**config.mk**
```make
export PLATFORM = asap7
export DESIGN_NAME = safety_island_boot_ctrl_regs
export DESIGN_NICKNAME = d
export VERILOG_FILES = /design/src/rtl/safety_island_boot_ctrl_regs.sv
export SDC_FILE = /design/constraint.sdc
export NUM_CORES = 1
export LEC_CHECK = 0
export BUFFER_PORTS_ARGS = -buffer_cell BUFx2_ASAP7_75t_R
export CORE_MARGIN = 1
export CORE_UTILIZATION = 60
export CORNER = BC
export DETAILED_ROUTE_END_ITERATION = 8
export GPL_TIMING_DRIVEN = 0
export PLACE_DENSITY = 0.9
export SLEW_MARGIN = 20
export SYNTH_ARGS = -nofsm -noshare
export SYNTH_HDL_FRONTEND = slang
export SYNTH_SLANG_ARGS = --single-unit
```
**constraint.sdc**
```tcl
# times in ps, capacitances in fF
create_clock -name clk_i -period 420 [get_ports clk_i]
set_input_delay 63 -clock clk_i [delete_from_list [all_inputs] [get_ports clk_i]]
set_output_delay 63 -clock clk_i [all_outputs]
set_load 2 [all_outputs]
```
**src/rtl/safety_island_boot_ctrl_regs.sv**
```systemverilog
// safety_island_boot_ctrl_regs
//   AXI4-Lite responder for the safety-island boot/control registers.
//   Register map (addr[4:2]):
//     0 BOOTMODE  [1:0]  rw
//     1 BOOT_ADDR [31:0] rw
//     2 FETCH_EN  [0]    rw
//     3 STATUS    [31:0] rw  (bit 31 = end of computation, [30:0] = exit code)
//     4-7 unmapped       (write dropped / read 0, SLVERR)
// Ports:
//   clk_i, rst_ni                     clock, asynchronous active-low reset
//   aw*/w*/b*                         AXI4-Lite write address, data, response channels
//   ar*/r*                            AXI4-Lite read address and data channels
//   bootmode_o, boot_addr_o,
//   fetch_en_o, eoc_o, exit_status_o  register contents driven to the core
module safety_island_boot_ctrl_regs #(
    parameter int unsigned AddrWidth       = 32,
    parameter logic [31:0] BootAddrDefault = 32'h1C00_0080,
    parameter logic [1:0]  BootModeDefault = 2'd0
) (
    input  logic                 clk_i,
    input  logic                 rst_ni,
    input  logic [AddrWidth-1:0] awaddr_i,
    input  logic                 awvalid_i,
    output logic                 awready_o,
    input  logic [31:0]          wdata_i,
    input  logic [3:0]           wstrb_i,
    input  logic                 wvalid_i,
    output logic                 wready_o,
    output logic [1:0]           bresp_o,
    output logic                 bvalid_o,
    input  logic                 bready_i,
    input  logic [AddrWidth-1:0] araddr_i,
    input  logic                 arvalid_i,
    output logic                 arready_o,
    output logic [31:0]          rdata_o,
    output logic [1:0]           rresp_o,
    output logic                 rvalid_o,
    input  logic                 rready_i,
    output logic [1:0]           bootmode_o,
    output logic [31:0]          boot_addr_o,
    output logic                 fetch_en_o,
    output logic                 eoc_o,
    output logic [30:0]          exit_status_o
);

    localparam logic [1:0] RespOkay   = 2'b00;
    localparam logic [1:0] RespSlverr = 2'b10;

    typedef enum logic {W_IDLE, W_RESP} wstate_t;
    typedef enum logic {R_IDLE, R_RESP} rstate_t;

    wstate_t     wstate;
    rstate_t     rstate;

    logic [1:0]  bootmode_q;
    logic [31:0] boot_addr_q;
    logic        fetch_en_q;
    logic [31:0] status_q;

    logic        awready_q, wready_q, aw_held, w_held;
    logic [2:0]  waddr_q;
    logic [31:0] wdata_q;
    logic [3:0]  wstrb_q;
    logic        bvalid_q;
    logic [1:0]  bresp_q;

    logic        arready_q, rvalid_q;
    logic [31:0] rdata_q;
    logic [1:0]  rresp_q;

    logic        aw_hs, w_hs, aw_have, w_have;
    logic [2:0]  wr_idx, rd_idx;
    logic [31:0] wr_data, wr_cur, wr_merged, rd_val;
    logic [3:0]  wr_strb;
    logic [31:0] reg_view [4];

    // Only addr[4:2] is decoded; the remaining address bits are intentionally ignored.
    logic unused_addr_bits;
    assign unused_addr_bits = ^{awaddr_i[AddrWidth-1:5], awaddr_i[1:0],
                                araddr_i[AddrWidth-1:5], araddr_i[1:0]};

    function automatic logic [31:0] strb_merge(input logic [31:0] cur,
                                               input logic [31:0] data,
                                               input logic [3:0]  strb);
        logic [31:0] res;
        res = cur;
        for (int unsigned b = 0; b < 4; b++) begin
            if (strb[b]) res[8*b +: 8] = data[8*b +: 8];
        end
        return res;
    endfunction

    always_comb begin
        reg_view[0] = {30'd0, bootmode_q};
        reg_view[1] = boot_addr_q;
        reg_view[2] = {31'd0, fetch_en_q};
        reg_view[3] = status_q;
    end

    // A channel counts as "had" if it was latched earlier or handshakes on this edge,
    // so AW and W may complete in either order or together.
    always_comb begin
        aw_hs     = awvalid_i && awready_q;
        w_hs      = wvalid_i && wready_q;
        aw_have   = aw_held || aw_hs;
        w_have    = w_held || w_hs;
        wr_idx    = aw_held ? waddr_q : awaddr_i[4:2];
        wr_data   = w_held ? wdata_q : wdata_i;
        wr_strb   = w_held ? wstrb_q : wstrb_i;
        wr_cur    = wr_idx[2] ? 32'd0 : reg_view[wr_idx[1:0]];
        wr_merged = strb_merge(wr_cur, wr_data, wr_strb);
        rd_idx    = araddr_i[4:2];
        rd_val    = rd_idx[2] ? 32'd0 : reg_view[rd_idx[1:0]];
    end

    always_ff @(posedge clk_i or negedge rst_ni) begin
        if (!rst_ni) begin
            wstate      <= W_IDLE;
            awready_q   <= 1'b0;
            wready_q    <= 1'b0;
            aw_held     <= 1'b0;
            w_held      <= 1'b0;
            waddr_q     <= '0;
            wdata_q     <= '0;
            wstrb_q     <= '0;
            bvalid_q    <= 1'b0;
            bresp_q     <= RespOkay;
            bootmode_q  <= BootModeDefault;
            boot_addr_q <= BootAddrDefault;
            fetch_en_q  <= 1'b0;
            status_q    <= '0;
        end else begin
            case (wstate)
                W_IDLE: begin
                    if (aw_have && w_have) begin
                        wstate    <= W_RESP;
                        bvalid_q  <= 1'b1;
                        bresp_q   <= wr_idx[2] ? RespSlverr : RespOkay;
                        aw_held   <= 1'b0;
                        w_held    <= 1'b0;
                        awready_q <= 1'b0;
                        wready_q  <= 1'b0;
                        if (!wr_idx[2]) begin
                            case (wr_idx[1:0])
                                2'd0:    bootmode_q  <= wr_merged[1:0];
                                2'd1:    boot_addr_q <= wr_merged;
                                2'd2:    fetch_en_q  <= wr_merged[0];
                                default: status_q    <= wr_merged;
                            endcase
                        end
                    end else begin
                        aw_held   <= aw_have;
                        w_held    <= w_have;
                        awready_q <= !aw_have;
                        wready_q  <= !w_have;
                        if (aw_hs) waddr_q <= awaddr_i[4:2];
                        if (w_hs) begin
                            wdata_q <= wdata_i;
                            wstrb_q <= wstrb_i;
                        end
                    end
                end
                W_RESP: begin
                    if (bready_i) begin
                        wstate    <= W_IDLE;
                        bvalid_q  <= 1'b0;
                        awready_q <= 1'b1;
                        wready_q  <= 1'b1;
                    end
                end
                default: wstate <= W_IDLE;
            endcase
        end
    end

    // The read samples register state before this edge's write commits,
    // so a same-edge read/write on one register returns the old value.
    always_ff @(posedge clk_i or negedge rst_ni) begin
        if (!rst_ni) begin
            rstate    <= R_IDLE;
            arready_q <= 1'b0;
            rvalid_q  <= 1'b0;
            rdata_q   <= '0;
            rresp_q   <= RespOkay;
        end else begin
            case (rstate)
                R_IDLE: begin
                    if (arvalid_i && arready_q) begin
                        rstate    <= R_RESP;
                        arready_q <= 1'b0;
                        rvalid_q  <= 1'b1;
                        rdata_q   <= rd_val;
                        rresp_q   <= rd_idx[2] ? RespSlverr : RespOkay;
                    end else begin
                        arready_q <= 1'b1;
                    end
                end
                R_RESP: begin
                    if (rready_i) begin
                        rstate    <= R_IDLE;
                        rvalid_q  <= 1'b0;
                        arready_q <= 1'b1;
                    end
                end
                default: rstate <= R_IDLE;
            endcase
        end
    end

    assign awready_o     = awready_q;
    assign wready_o      = wready_q;
    assign bvalid_o      = bvalid_q;
    assign bresp_o       = bresp_q;
    assign arready_o     = arready_q;
    assign rvalid_o      = rvalid_q;
    assign rdata_o       = rdata_q;
    assign rresp_o       = rresp_q;
    assign bootmode_o    = bootmode_q;
    assign boot_addr_o   = boot_addr_q;
    assign fetch_en_o    = fetch_en_q;
    assign eoc_o         = status_q[31];
    assign exit_status_o = status_q[30:0];

endmodule

```
**asap7_excerpts/config.mk**
```make
# Some lines of asap7/config.mk
# A value set with ?= is a default, which the design's own settings replace.
export DONT_USE_CELLS          = *x1p*_ASAP7* *xp*_ASAP7*
export DONT_USE_CELLS          += SDF* ICG*
export IO_PLACER_H             ?= M4
export IO_PLACER_V             ?= M5
export PLACE_DENSITY ?= 0.60
export MIN_ROUTING_LAYER       ?= M2
export MIN_CLK_ROUTING_LAYER   ?= M4
export MAX_ROUTING_LAYER       ?= M7
```
**asap7_excerpts/tech.lef**
```lef
# Some lines of asap7/lef/asap7_tech_1x_201209.lef
LAYER M1
  TYPE ROUTING ;
  DIRECTION VERTICAL ;
  PITCH 0.036 ;
  WIDTH 0.018 ;
END M1
LAYER M2
  TYPE ROUTING ;
  DIRECTION HORIZONTAL ;
  WIDTH 0.018 ;
  PITCH 0.045 0.036 ;
END M2
LAYER M3
  TYPE ROUTING ;
  DIRECTION VERTICAL ;
  PITCH 0.036 ;
  WIDTH 0.018 ;
END M3
LAYER M4
  TYPE ROUTING ;
  DIRECTION HORIZONTAL ;
  PITCH 0.048 ;
  WIDTH 0.024 ;
END M4
LAYER M5
  TYPE ROUTING ;
  DIRECTION VERTICAL ;
  PITCH 0.048 ;
  WIDTH 0.024 ;
END M5
LAYER M6
  TYPE ROUTING ;
  DIRECTION HORIZONTAL ;
  PITCH 0.064 ;
  WIDTH 0.032 ;
END M6
LAYER M7
  TYPE ROUTING ;
  DIRECTION VERTICAL ;
  PITCH 0.064 ;
  WIDTH 0.032 ;
  TYPE ROUTING ;
  DIRECTION VERTICAL ;
END M7
# Some lines of asap7/lef/asap7sc7p5t_28_R_1x_220121a.lef
SITE asap7sc7p5t
  CLASS CORE ;
  SIZE 0.054 BY 0.270 ;
END asap7sc7p5t
```
**asap7_excerpts/setRC.tcl**
```tcl
# Some lines of asap7/setRC.tcl
# kohm/um and fF/um, for estimates until the routed wires are extracted.
set_layer_rc -layer M2 -resistance 4.62311E-02 -capacitance 1.84542E-01
set_layer_rc -layer M3 -resistance 3.63251E-02 -capacitance 1.53955E-01
set_layer_rc -layer M4 -resistance 2.03083E-02 -capacitance 1.89434E-01
set_layer_rc -layer M5 -resistance 1.93005E-02 -capacitance 1.71593E-01
set_layer_rc -layer M6 -resistance 1.18619E-02 -capacitance 1.76146E-01
set_layer_rc -layer M7 -resistance 1.25311E-02 -capacitance 1.47030E-01
set_wire_rc -signal -resistance 3.23151E-02 -capacitance 1.73323E-01
set_wire_rc -clock -resistance 5.13971E-02 -capacitance 1.44549E-01
```
**asap7_excerpts/cells.lib**
```liberty
/* Excerpt of the cell library that the flow read, with its values unchanged. Cells: for some kinds
   of gate, the type with the most instances after synthesis of run 1. Some cells of the worst setup
   path after layout of run 1 are included. Delay tables are given for some arcs of that path, cut
   to the rows and columns near its slews and loads. Of an arc's conditions, only those that set its
   delay on the path are kept. Further tables are examples, with their first few index points only.
   All files have the units and conditions of the first. Everything else is left out. */
/* asap7/lib/NLDM/asap7sc7p5t_AO_RVT_FF_nldm_211120.lib.gz */
library (asap7sc7p5t_AO_RVT_FF_nldm_211120) {
  delay_model : table_lookup;
  capacitive_load_unit (1,ff);
  leakage_power_unit : "1pW";
  time_unit : "1ps";
  voltage_unit : "1V";
  nom_temperature : 0;
  nom_voltage : 0.77;
  operating_conditions (PVT_0P77V_0C) {
    process : 1;
    temperature : 0;
    voltage : 0.77;
  }
  power_lut_template (power_template_7x7_x1) {
    variable_1 : input_transition_time;
    variable_2 : total_output_net_capacitance;
  }
  cell (AO21x1_ASAP7_75t_R) {
    area : 0.08748;
    leakage_power () {
      value : 82.0151;
    }
    pin (Y) {
      direction : output;
      function : "(A1 * A2) + (B)";
      internal_power () {
        related_pin : "B";
        when : "(!A1 * !A2)";
        rise_power (power_template_7x7_x1) {
          index_1 ("5, 10");
          index_2 ("0.72, 1.44");
          values ( \
            "0.124563, 0.130423", \
            "0.118582, 0.123404" \
          );
        }
      }
    }
    pin (A1) {
      direction : input;
      capacitance : 0.620008;
    }
    pin (A2) {
      direction : input;
      capacitance : 0.634173;
    }
    pin (B) {
      direction : input;
      capacitance : 0.634463;
    }
  }
}
/* asap7/lib/NLDM/asap7sc7p5t_INVBUF_RVT_FF_nldm_220122.lib.gz */
library (asap7sc7p5t_INVBUF_RVT_FF_nldm_211120) {
  lu_table_template (delay_template_7x7_x1) {
    variable_1 : input_net_transition;
    variable_2 : total_output_net_capacitance;
  }
  cell (BUFx2_ASAP7_75t_R) {
    area : 0.0729;
    pin (Y) {
      direction : output;
      function : "A";
      timing () {
        related_pin : "A";
        timing_sense : positive_unate;
        timing_type : combinational;
        cell_fall (delay_template_7x7_x1) {
          index_1 ("20, 40");
          index_2 ("5.76, 11.52");
          values ( \
            "24.1683, 31.066", \
            "29.1814, 36.1697" \
          );
        }
      }
    }
    pin (A) {
      direction : input;
      capacitance : 0.577042;
    }
  }
  cell (INVx1_ASAP7_75t_R) {
    area : 0.04374;
    leakage_power () {
      value : 32.6162;
    }
    pin (Y) {
      direction : output;
      function : "!A";
    }
    pin (A) {
      direction : input;
      capacitance : 0.683716;
    }
  }
}
/* asap7/lib/NLDM/asap7sc7p5t_OA_RVT_FF_nldm_211120.lib.gz */
library (asap7sc7p5t_OA_RVT_FF_nldm_211120) {
  lu_table_template (delay_template_7x7_x1) {
    variable_1 : input_net_transition;
    variable_2 : total_output_net_capacitance;
  }
  cell (OAI21x1_ASAP7_75t_R) {
    area : 0.11664;
    pin (Y) {
      direction : output;
      function : "(!A1 * !A2) + (!B)";
      timing () {
        related_pin : "B";
        timing_sense : negative_unate;
        timing_type : combinational;
        when : "(!A1 * A2)";
        cell_fall (delay_template_7x7_x1) {
          index_1 ("10, 20");
          index_2 ("1.44, 2.88");
          values ( \
            "9.36725, 12.2977", \
            "11.7389, 15.2334" \
          );
        }
      }
    }
    pin (A1) {
      direction : input;
      capacitance : 1.23921;
    }
    pin (A2) {
      direction : input;
      capacitance : 1.07892;
    }
    pin (B) {
      direction : input;
      capacitance : 1.37889;
    }
  }
}
/* asap7/lib/NLDM/asap7sc7p5t_SIMPLE_RVT_FF_nldm_211120.lib.gz */
library (asap7sc7p5t_SIMPLE_RVT_FF_nldm_250407) {
  lu_table_template (delay_template_7x7) {
    variable_1 : input_net_transition;
    variable_2 : total_output_net_capacitance;
  }
  cell (NAND2x1_ASAP7_75t_R) {
    area : 0.08748;
    cell_leakage_power : 73.0228;
    leakage_power () {
      value : 73.0228;
    }
    pin (Y) {
      direction : output;
      function : "(!A) + (!B)";
      timing () {
        related_pin : "A";
        timing_sense : negative_unate;
        timing_type : combinational;
        cell_rise (delay_template_7x7) {
          index_1 ("5, 10, 20");
          index_2 ("0.72, 1.44, 2.88");
          values ( \
            "7.75494, 9.7572, 13.6493", \
            "9.39398, 11.4082, 15.3268", \
            "12.2943, 14.6909, 18.764" \
          );
        }
      }
    }
    pin (A) {
      direction : input;
      capacitance : 1.07898;
    }
    pin (B) {
      direction : input;
      capacitance : 1.08055;
    }
  }
  cell (NOR2x1_ASAP7_75t_R) {
    area : 0.08748;
    cell_leakage_power : 45.8729;
    leakage_power () {
      value : 45.8729;
    }
    pin (Y) {
      direction : output;
      function : "(!A * !B)";
    }
    pin (A) {
      direction : input;
      capacitance : 1.08944;
    }
    pin (B) {
      direction : input;
      capacitance : 1.10419;
    }
  }
  cell (OR3x1_ASAP7_75t_R) {
    area : 0.08748;
    pin (Y) {
      direction : output;
      function : "(A) + (B) + (C)";
      timing () {
        related_pin : "B";
        timing_sense : positive_unate;
        timing_type : combinational;
        cell_fall (delay_template_7x7) {
          index_1 ("20, 40");
          index_2 ("1.44, 2.88");
          values ( \
            "25.0305, 29.2927", \
            "28.6273, 33.0291" \
          );
        }
      }
    }
    pin (A) {
      direction : input;
      capacitance : 0.653695;
    }
    pin (B) {
      direction : input;
      capacitance : 0.613187;
    }
    pin (C) {
      direction : input;
      capacitance : 0.646268;
    }
  }
}
/* asap7/lib/NLDM/asap7sc7p5t_SEQ_RVT_FF_nldm_220123.lib */
library (asap7sc7p5t_SEQ_RVT_FF_nldm_220123) {
  lu_table_template (delay_template_7x7) {
    variable_1 : input_net_transition;
    variable_2 : total_output_net_capacitance;
  }
  power_lut_template (passive_power_template_7x1) {
    variable_1 : input_transition_time;
  }
  cell (DFFASRHQNx1_ASAP7_75t_R) {
    area : 0.37908;
    leakage_power () {
      value : 190.671;
    }
    pin (QN) {
      direction : output;
      function : "IQN";
      timing () {
        related_pin : "CLK";
        timing_sense : non_unate;
        timing_type : rising_edge;
        cell_fall (delay_template_7x7) {
          index_1 ("10, 20, 40");
          index_2 ("1.44, 2.88, 5.76");
          values ( \
            "41.9779, 48.2945, 57.9249", \
            "44.7739, 51.0991, 60.73", \
            "48.9207, 55.2367, 64.8754" \
          );
        }
      }
    }
    pin (CLK) {
      direction : input;
      capacitance : 0.503152;
      internal_power () {
        when : "(!D * !RESETN * !SETN * !QN)";
        rise_power (passive_power_template_7x1) {
          index_1 ("5, 10, 20");
          values ( \
            "0.3345, 0.32966, 0.324972" \
          );
        }
      }
    }
    pin (D) {
      direction : input;
      capacitance : 0.623429;
    }
    pin (RESETN) {
      direction : input;
      capacitance : 0.802909;
    }
    pin (SETN) {
      direction : input;
      capacitance : 1.16446;
    }
    ff (IQN,IQNN) {
      clear : "!SETN";
      clocked_on : "CLK";
      next_state : "!D";
      preset : "!RESETN";
    }
  }
}
```
=== After elaboration in Yosys (flattened, before gate mapping) ===
Cells that the tools add are included.

* Bits in registers: 151
* Bits in latches: 0
* RAM bits: 0
* Memory bits (read-only): 0
* Input bits: 107
* Output and inout bits: 108
* Logic and storage cells: 92
* Memories: 0

* Add/subtract/negate cells: 0
* $mul: 0
* Divide/modulo/power cells: 0
* Order comparisons: 2
* Eq/ne operators: 6
* Shifts and indexed selects: 0
* Mux-type cells: 38
* Bitwise operators: 7
* Reductions and logical operators: 20

{| class="wikitable"
|+ Operators by type and width
! operator !! number
|-
| two-way mux 32 bit || 6
|-
| binary-select mux 32 bit (select 2 bit) || 2
|-
| two-way mux 8 bit || 4
|-
| AND reduction 4 bit || 4
|-
| two-way mux 1 bit || 15
|-
| case mux 1 bit (2 select lines) || 7
|-
| != test 2 bit (second input constant) || 4
|-
| AND reduction 2 bit || 4
|-
| greater-or-equal comparator 3 bit (second input constant) || 2
|-
| inverter 2 -> 3 bit || 2
|-
| AND reduction 3 bit || 2
|-
| inverter 1 bit || 5
|-
| logical AND 1 bit || 4
|-
| two-way mux 2 bit || 2
|-
| two-way mux 4 bit || 1
|-
| two-way mux 3 bit || 1
|-
| OR reduction 3 bit || 1
|-
| == test 2 x 1 -> 1 bit (second input constant) || 1
|-
| == test 2 bit (second input constant) || 1
|-
| logical NOT 1 bit || 2
|-
| logical NOT 2 bit || 1
|-
| logical OR 1 bit || 2
|}

=== Longest topological paths before layout ===
Gate-level depths: netlist of run 1.

* Depth after elaboration: 6
* Gate-level depth with buffers: 8
* Depth with buffers taken out: 5

=== Least setup slack after synthesis of run 1 ===
No wires, ideal clock.

* Path kind: input-to-reg
* Start: in awvalid_i
* End: reg boot_addr_q[2], in the netlist boot_addr_o[2]
* Setup time: 15.7 ps
* Arrival time: 195.3 ps
* Setup slack: 209.0 ps
* Stages on the path: 7
* Buffers on the path: 2
* Cell sequence: INVx1 -> OA21x2 -> OR4x1 -> BUFx3 -> BUFx2 -> OR3x1 -> OAI22x1

* Cells in the longest elaborated chain, start to end: 4

{| class="wikitable"
|+ Ends and longest elaborated chain
! item !! line !! text
|-
| start, declared || 23 || <nowiki>input logic awvalid_i,</nowiki>
|-
| logical AND 1 bit || 103 || <nowiki>aw_hs = awvalid_i && awready_q;</nowiki>
|-
| logical OR 1 bit || 105 || <nowiki>aw_have = aw_held || aw_hs;</nowiki>
|-
| logical AND 1 bit || 135 || <nowiki>if (aw_have && w_have) begin</nowiki>
|-
| AND reduction 4 bit (no source line) || - ||
|-
| end signal, assigned || 129 || <nowiki>boot_addr_q <= BootAddrDefault;</nowiki>
|-
| end signal, assigned || 146 || <nowiki>2'd1: boot_addr_q <= wr_merged;</nowiki>
|-
| end, declared || 56 || <nowiki>logic [31:0] boot_addr_q;</nowiki>
|}

Every way passes these cells.
A chain may end at the register's enable or synchronous reset.

=== Worst setup path after layout of run 1 ===
* Start: reg aw_held
* End: reg boot_addr_q[3], in the netlist boot_addr_o[3]

* Cells in the longest elaborated chain, start to end: 6
* Elaborated cells on any way between the ends: 11
* Classes of those cells: eq/ne (1); mux (5); bitwise (2); reduce/logical (3)

{| class="wikitable"
|+ Ends and longest elaborated chain
! item !! line !! text
|-
| start, declared || 60 || <nowiki>logic awready_q, wready_q, aw_held, w_held;</nowiki>
|-
| start signal, assigned || 152 || <nowiki>aw_held <= aw_have;</nowiki>
|-
| two-way mux 3 bit || 107 || <nowiki>wr_idx = aw_held ? waddr_q : awaddr_i[4:2];</nowiki>
|-
| inverter 2 -> 3 bit (implied by the code) || 110 || <nowiki>wr_cur = wr_idx[2] ? 32'd0 : reg_view[wr_idx[1:0]];</nowiki>
|-
| binary-select mux 32 bit (select 2 bit) || 110 ||
|-
| two-way mux 32 bit (implied by the code) (2 in series) || 110 ||
|-
| two-way mux 8 bit || 88 || <nowiki>if (strb[b]) res[8*b +: 8] = data[8*b +: 8];</nowiki>
|}

Several ways; a longest one is shown, not always the timed one. The select of a mux whose other input is x is not followed.

=== Use of the excerpt's cells after synthesis of run 1 ===
{| class="wikitable"
|+ Cells by type
! library cell !! number !! total area (µm²)
|-
| DFFASRHQNx1 || 149 || 56.483
|-
| INVx1 || 120 || 5.249
|-
| AO21x1 || 80 || 6.998
|-
| NOR2x1 || 80 || 6.998
|-
| NAND2x1 || 69 || 6.036
|-
| BUFx2 || 53 || 3.864
|-
| OR3x1 || 33 || 2.887
|-
| OAI21x1 || 6 || 0.700
|-
| other types (22) || 250 || 29.524
|-
| total || 840 || 118.740
|}

=== Cell delays on the worst setup path of the routed design of run 1 ===
Extracted parasitics: loads include the wires, and delays are computed at the effective capacitance, not at the whole load.

* Path kind: reg-to-reg
* Launch clock arrival: 61.1 ps

{| class="wikitable"
|+ Arcs
! library cell !! pins !! transitions !! wire delay to the input (ps) !! input transition (ps) !! output load (fF) !! cell delay (ps)
|-
| DFFASRHQNx1 || CLK -> QN || rise -> fall || 0.0 || 12.4 || 1.56 || 43.1
|-
| BUFx6f || A -> Y || fall -> fall || 0.1 || 19.9 || 9.84 || 19.5
|-
| NAND2x1 || A -> Y || fall -> rise || 1.2 || 13.4 || 2.15 || 14.4
|-
| OAI21x1 || B -> Y || rise -> fall || 0.1 || 18.8 || 1.50 || 11.6
|-
| OR4x1 || D -> Y || fall -> fall || 0.2 || 13.9 || 2.63 || 33.4
|-
| BUFx3 || A -> Y || fall -> fall || 0.4 || 20.5 || 9.11 || 23.0
|-
| BUFx2 || A -> Y || fall -> fall || 2.8 || 21.8 || 7.99 || 26.6
|-
| OR3x1 || B -> Y || fall -> fall || 1.7 || 25.1 || 1.45 || 25.9
|-
| OAI22x1 || B2 -> Y || fall -> rise || 0.1 || 12.6 || 0.84 || 11.6
|}

* Arrival time: 276.9 ps
* Data required time: 464.7 ps
* Setup slack: 187.8 ps

==> metrics.yaml, run 1 <==
whs_path_depth: 2
end_kind: "flip-flop"
clock.fmax_ghz: 4.307
arrival_ps: 277
track_usage_pct: 12.65
ys_seq_elements: 149
crit_required_ps: 465
slew_headroom_pct: 60.68
fin_nets: 1270
via_per_inst: 7.238
die_area_sq_um: 258.1
regToRegSetupSlack_ps: 188
finalPower_uw: 3118
drtIter0Drc: 257
critical_path_class: "flip-flop to flip-flop"
die_h_microns: 16.07
dpl_worst_slack_ps: 180.3
ios: 215
skew_ps: 4.185
finalSetupTns_ps: 0
mostFrequentLayoutCell: "BUFx2"
fp.dieW_microns: 16.07
hp-class: "input port to flip-flop"
finalHoldViolations: 0
r2r_cells: 8
fin_ws_ps: 187.8
dp_hpwl_microns: 2123
grt_setup_unrepaired: "no"
hold_buffers: 0
first_pass_iters: 4
vias: 9243
gr-total-overflow: 0
timing.final.crit_share_pct: 55.28
path_clk_slew_ps: 13
cap_violations: 0
startpoint_type: "flip-flop"
clock_latency_ps: 62
clockRootBuffer: "BUFx4"
hold_path_end: "rvalid_o$_DFFE_PN0P_"
port_buffers: 153
drc: 0
postCtsSetupRepairBufs: 0
num_rows: 51
detail_route.wirelength_microns: 2671
slew_viol_final: 0
core_area_sq_um: 193.3
run_status: "finished, final reports clean"
fillers: 967
cp_max_fo: 10
reg2reg_from: "aw_held$_DFFE_PN0N_"
clock_path_buffers: 2
mostFrequentLayoutCells: "BUFx2, DFFASRHQNx1, TIEHIx1, INVx1"
numCtsBuffers: 17
hp-start: "rready_i"
ys_types: 30
pwr_density_cell_nw_per_um2: 21510
ys_async_sr_fraction_pct: 100.0
synth_warnings: 1
drive_above_1_share_pct: 31.49
htree_levels: 4
n_antenna_cell: 0
syn-cell-area_sq_um: 118.7
cts.sinks: 149
synth-seq-area-share_pct: 47.57
rr_endpoint: "boot_addr_o[3]$_DFFE_PN0P_"
p_leak_uw: 0.06772
ir_drop_v: 0.005434
grt_pass1_wl_microns: 4252
place_congestion: 0.5775
area_growth_pct: 22.11
ys.flop_type: "DFFASRHQNx1"
setup_violations: 0
grt_max_degree: 64
avgRoutedWirePerCell_microns: 2.092
period_needed_ps: 232.2
cts_tree: "built"
cts_resized: 0
netlist_instances: 840
worst_pin_slew_ps: 125.8
start_util_pct: 61.42
ant_nets: 0
grt_pass1_vias: 8458
syn_avg_cell_area_sq_um: 0.1414
## critical path, stage by stage (launching register included)
cell and delay (ps):
DFFASRHQNx1 43, BUFx6f 19, NAND2x1 14, OAI21x1 12
OR4x1 33, BUFx3 23, BUFx2 27, OR3x1 26
OAI22x1 12
## power breakdown
group | leakage, uW | switching (uW) | total (uW) | internal, uW
combinational | 0.0462 | 821 | 1510 | 687
sequential | 0.0170 | 221 | 1110 | 886
clock | 0.00450 | 220 | 504 | 284
total | 0.0677 | 1260 | 3120 | 1860
## kinds of logic after synthesis
| group | after synthesis | synth area share, % |
|---|---|---|
| other | 2 | 0.07367 |
| flip-flops | 149 | 47.57 |
| AO/OA/AOI/OAI | 271 | 26.45 |
| AND/OR/NAND/NOR | 235 | 17.47 |
| buffers and inverters | 183 | 8.436 |
## synth_stat cells, drive strengths merged, types with 6 or more instances
library cell	count	area, sq um
OAI21	6	0.6998
AO21	80	6.998
AO32	33	3.849
AOI22	7	1.021
OAI22	60	8.748
NAND2	69	6.036
OR3	33	2.887
DFFASRHQN	149	56.48
OA21	15	1.531
INV	121	5.307
BUF	62	4.709
OA211	61	7.115
OR2	34	2.974
NOR2	80	6.998
AND3	6	0.5249
AND2	7	0.6707
## metrics by stage
step           util, %  cells  hold slack, ps  area (sq um)
5_1_grt          75.00   1277           4.283         145.0
3_5_place_dp     72.44   1246           38.39         140.1
3_3_place_gp     72.10   1244           38.16         139.4
4_1_cts          75.00   1277           5.171         145.0
2_1_floorplan        -    989           37.21         125.3
6_report         75.00   1277           6.280         145.0
## state kept, by name, summed over array words and instances (netlist names), 2 cells and up
register and count:
waddr_q 3, wstrb_q 4, wdata_q 32, status_q 32, rdata_o 32, bootmode_o 2, boot_addr_o 32
## routing by layer
layer | GRT usage (%) | vias up | wire length [microns]
M6 | 0 | 0 | 0
M1 | - | 3365 | -
M5 | 3.048 | 0 | 78
M4 | 3.238 | 112 | 456
M3 | 25.49 | 839 | 1321
M2 | 30.39 | 4927 | 815
M7 | 0 | - | 0
## how the worst max path moves through the flow
stage	from	endpoint	slack, ps	cells after the start
4_1_cts	aw_held$_DFFE_PN0N_	boot_addr_o[3]$_DFFE_PN0P_	193	8
5_1_grt	aw_held$_DFFE_PN0N_	boot_addr_o[4]$_DFFE_PN0P_	183	8
3_3_place_gp	rst_ni	boot_addr_o[27]$_DFFE_PN1P_	100	1
3_5_place_dp	awvalid_i	boot_addr_o[3]$_DFFE_PN0P_	180	8
2_1_floorplan	awvalid_i	boot_addr_o[2]$_DFFE_PN0P_	209	7
6_report	aw_held$_DFFE_PN0N_	boot_addr_o[3]$_DFFE_PN0P_	188	8
## area by class of cell
type,instances,area (sq um),area share [%]
inverters,121,5.307,3.660
flip-flops and latches,149,56.48,38.95
well taps,102,2.974,2.051
multi-input cells,506,52.15,35.97
clock inverters,10,0.8602,0.5933
clock buffers,21,4.082,2.815
repair buffers,155,11.82,8.155
plain buffers,62,4.709,3.248
tie cells,151,6.605,4.555
Note: power is estimated with default switching activity, not from simulation.
==> inputs of run 2 (changes only) <==
--- a/config.mk
+++ b/config.mk
@@ -7,11 +7,11 @@
 export LEC_CHECK = 0
 export BUFFER_PORTS_ARGS = -buffer_cell BUFx2_ASAP7_75t_R
 export CORE_MARGIN = 1
-export CORE_UTILIZATION = 60
+export CORE_UTILIZATION = 50
 export CORNER = BC
 export DETAILED_ROUTE_END_ITERATION = 8
 export GPL_TIMING_DRIVEN = 0
-export PLACE_DENSITY = 0.9
+export PLACE_DENSITY = 0.81
 export SLEW_MARGIN = 20
 export SYNTH_ARGS = -nofsm -noshare
 export SYNTH_HDL_FRONTEND = slang
==> constraint.sdc (replaced) <==
# times in ps, capacitances in fF
create_clock -name clk_i -period 212 [get_ports clk_i]
set_input_delay 31.8 -clock clk_i [delete_from_list [all_inputs] [get_ports clk_i]]
set_output_delay 31.8 -clock clk_i [all_outputs]
set_load 2 [all_outputs]
==> metrics.yaml, run 2 (synthesis results as in run 1) <==
run_status: "finished with violations"
violations: "setup timing"
drive_above_1_share_pct: 36.97
period_needed_ps: 213.5
grt_pass1_vias: 8607
n_antenna_cell: 0
cap_violations: 0
numCtsBuffers: 17
worst_pin_slew_ps: 101.6
via_per_inst: 7.002
m2Wirelength_microns: 977
core_area_sq_um: 231.9
slew_viol_final: 0
avgRoutedWirePerCell_microns: 2.087
drc: 0
hp-class: "input port to flip-flop"
path_clk_slew_ps: 13
slowest_stage: "OR5x1"
die_h_microns: 17.41
dpl_worst_slack_ps: -10.89
startpoint_type: "flip-flop"
mostFrequentLayoutCells: "BUFx2, DFFASRHQNx1, TIEHIx1, INVx1, AO21x1"
cpPeakStageDelay_ps: 44
critical_path.cell_chain: "BUFx6f -> NAND2x1 -> OAI21x1 -> OR5x1 -> BUFx2 -> OR2x2 -> OAI22x1"
end_kind: "flip-flop"
ios: 215
cp_max_fo: 10
slew_headroom_pct: 68.26
crit_required_ps: 258
whs_path_depth: 3
critical_path_class: "flip-flop to flip-flop"
fp.dieW_microns: 17.41
clock_path_buffers: 2
port_buffers: 153
drtIter0Drc: 251
dr_wl_m4_microns: 380
grt_setup_unrepaired: "yes"
mostFrequentLayoutCell: "BUFx2"
ir_drop_v: 0.01136
area_growth_pct: 29.59
gr-total-overflow: 0
fillers: 1241
die_area_sq_um: 303.1
finalHoldViolations: 0
setup_violations: 15
skew_ps: 4.280
clock_latency_ps: 63
finalPower_uw: 6396
vias: 9705
cts_tree: "built"
pwr_density_cell_nw_per_um2: 41560
htree_levels: 4
first_pass_iters: 4
grt_max_degree: 62
timing.final.crit_share_pct: 100.7
arrival_ps: 259
clock.fmax_ghz: 4.684
start_util_pct: 51.21
cts.sinks: 149
place_congestion: 0.5822
num_rows: 56
track_usage_pct: 11.55
fin_nets: 1369
r2r_cells: 7
detail_route.wirelength_microns: 2892
topRoutingLayerUsed: "M5"
ant_nets: 0
p_leak_uw: 0.07427
fin_ws_ps: -1.497
grt_pass1_wl_microns: 4483
dp_hpwl_microns: 2198
clockRootBuffer: "BUFx4"
wl_m3_microns: 1447
[run 2: changes by cell type in the layout (fill, tap and decap cells not counted), sizes merged]
cell  delta
BUF    +101
INV      -2
[run 2: timing repair]
action / 4_1_cts / 5_1_grt
setup buffers: 4 / 4
cloned: 0 / 0
hold endpoints to repair: 87 / 4
pin swaps: 1 / 2
setup endpoints to repair: 63 / 61
hold buffers: 89 / 2
gates resized for setup: 14 / 18
[run 2: layout make-up]
type                            count  area [sq um]  share of cell area (%)
Multi-Input combinational cell    506         52.21                   33.93
Tap cell                          112         3.266                   2.122
Sequential cell                   149         56.48                   36.71
Inverter                          121         5.322                   3.458
Tie cell                          151         6.605                   4.292
Clock inverter                      8        0.7144                  0.4643
Clock buffer                       23         4.768                   3.098
Buffer                             62         5.351                   3.477
Timing Repair Buffer              254         19.16                   12.45
[run 2: metrics by stage]
step | std cells | hold WS [ps] | utilization [%] | setup TNS (ps) | instance area [sq um]
final | 1386 | 1.245 | 66.36 | -7.515 | 153.9
after global routing | 1386 | 0.3676 | 66.36 | -129.7 | 153.9
after CTS | 1380 | 0.3518 | 65.97 | 0 | 153.0
after detailed placement | 1256 | 38.50 | 60.53 | -233.2 | 140.3
after global placement | 1254 | 38.03 | 60.24 | -750.0 | 139.7
after floorplan | 989 | 6.008 | - | 0 | 125.3
[run 2: critical path: cells and delay by family, from the launching register on]
family / cells / cell delay, ps
compound gates: 2 / 22
simple gates: 3 / 81
flops: 1 / 42
buf+inv: 2 / 46
[run 2: worst paths after layout]
kind / from / end / slack (ps)
max in group asynchronous: rst_ni / boot_addr_o[27]$_DFFE_PN1P_ / 114
max: aw_held$_DFFE_PN0N_ / status_q[19]$_DFFE_PN0P_ / -1
min: araddr_i[4] / rdata_o[3]$_DFFE_PN0P_ / 1
min reg2reg: status_q[2]$_DFFE_PN0P_ / status_q[2]$_DFFE_PN0P_ / 39
min in group asynchronous: rst_ni / wdata_q[4]$_DFFE_PN0P_ / 13
max reg2reg: aw_held$_DFFE_PN0N_ / status_q[19]$_DFFE_PN0P_ / -1
[run 2: report_power, final]
group	switching (uW)	total [uW]	internal [uW]
Combinational	1670	3110	1440
Clock	438	1100	658
Sequential	436	2190	1750
Total	2540	6400	3860
[run 2: metal layers]
layer | track usage, % | vias to the layer above
M7 | 0 | -
M6 | 0 | 0
M1 | - | 3563
M3 | 23.83 | 773
M2 | 27.12 | 5260
M5 | 2.674 | 0
M4 | 2.882 | 109
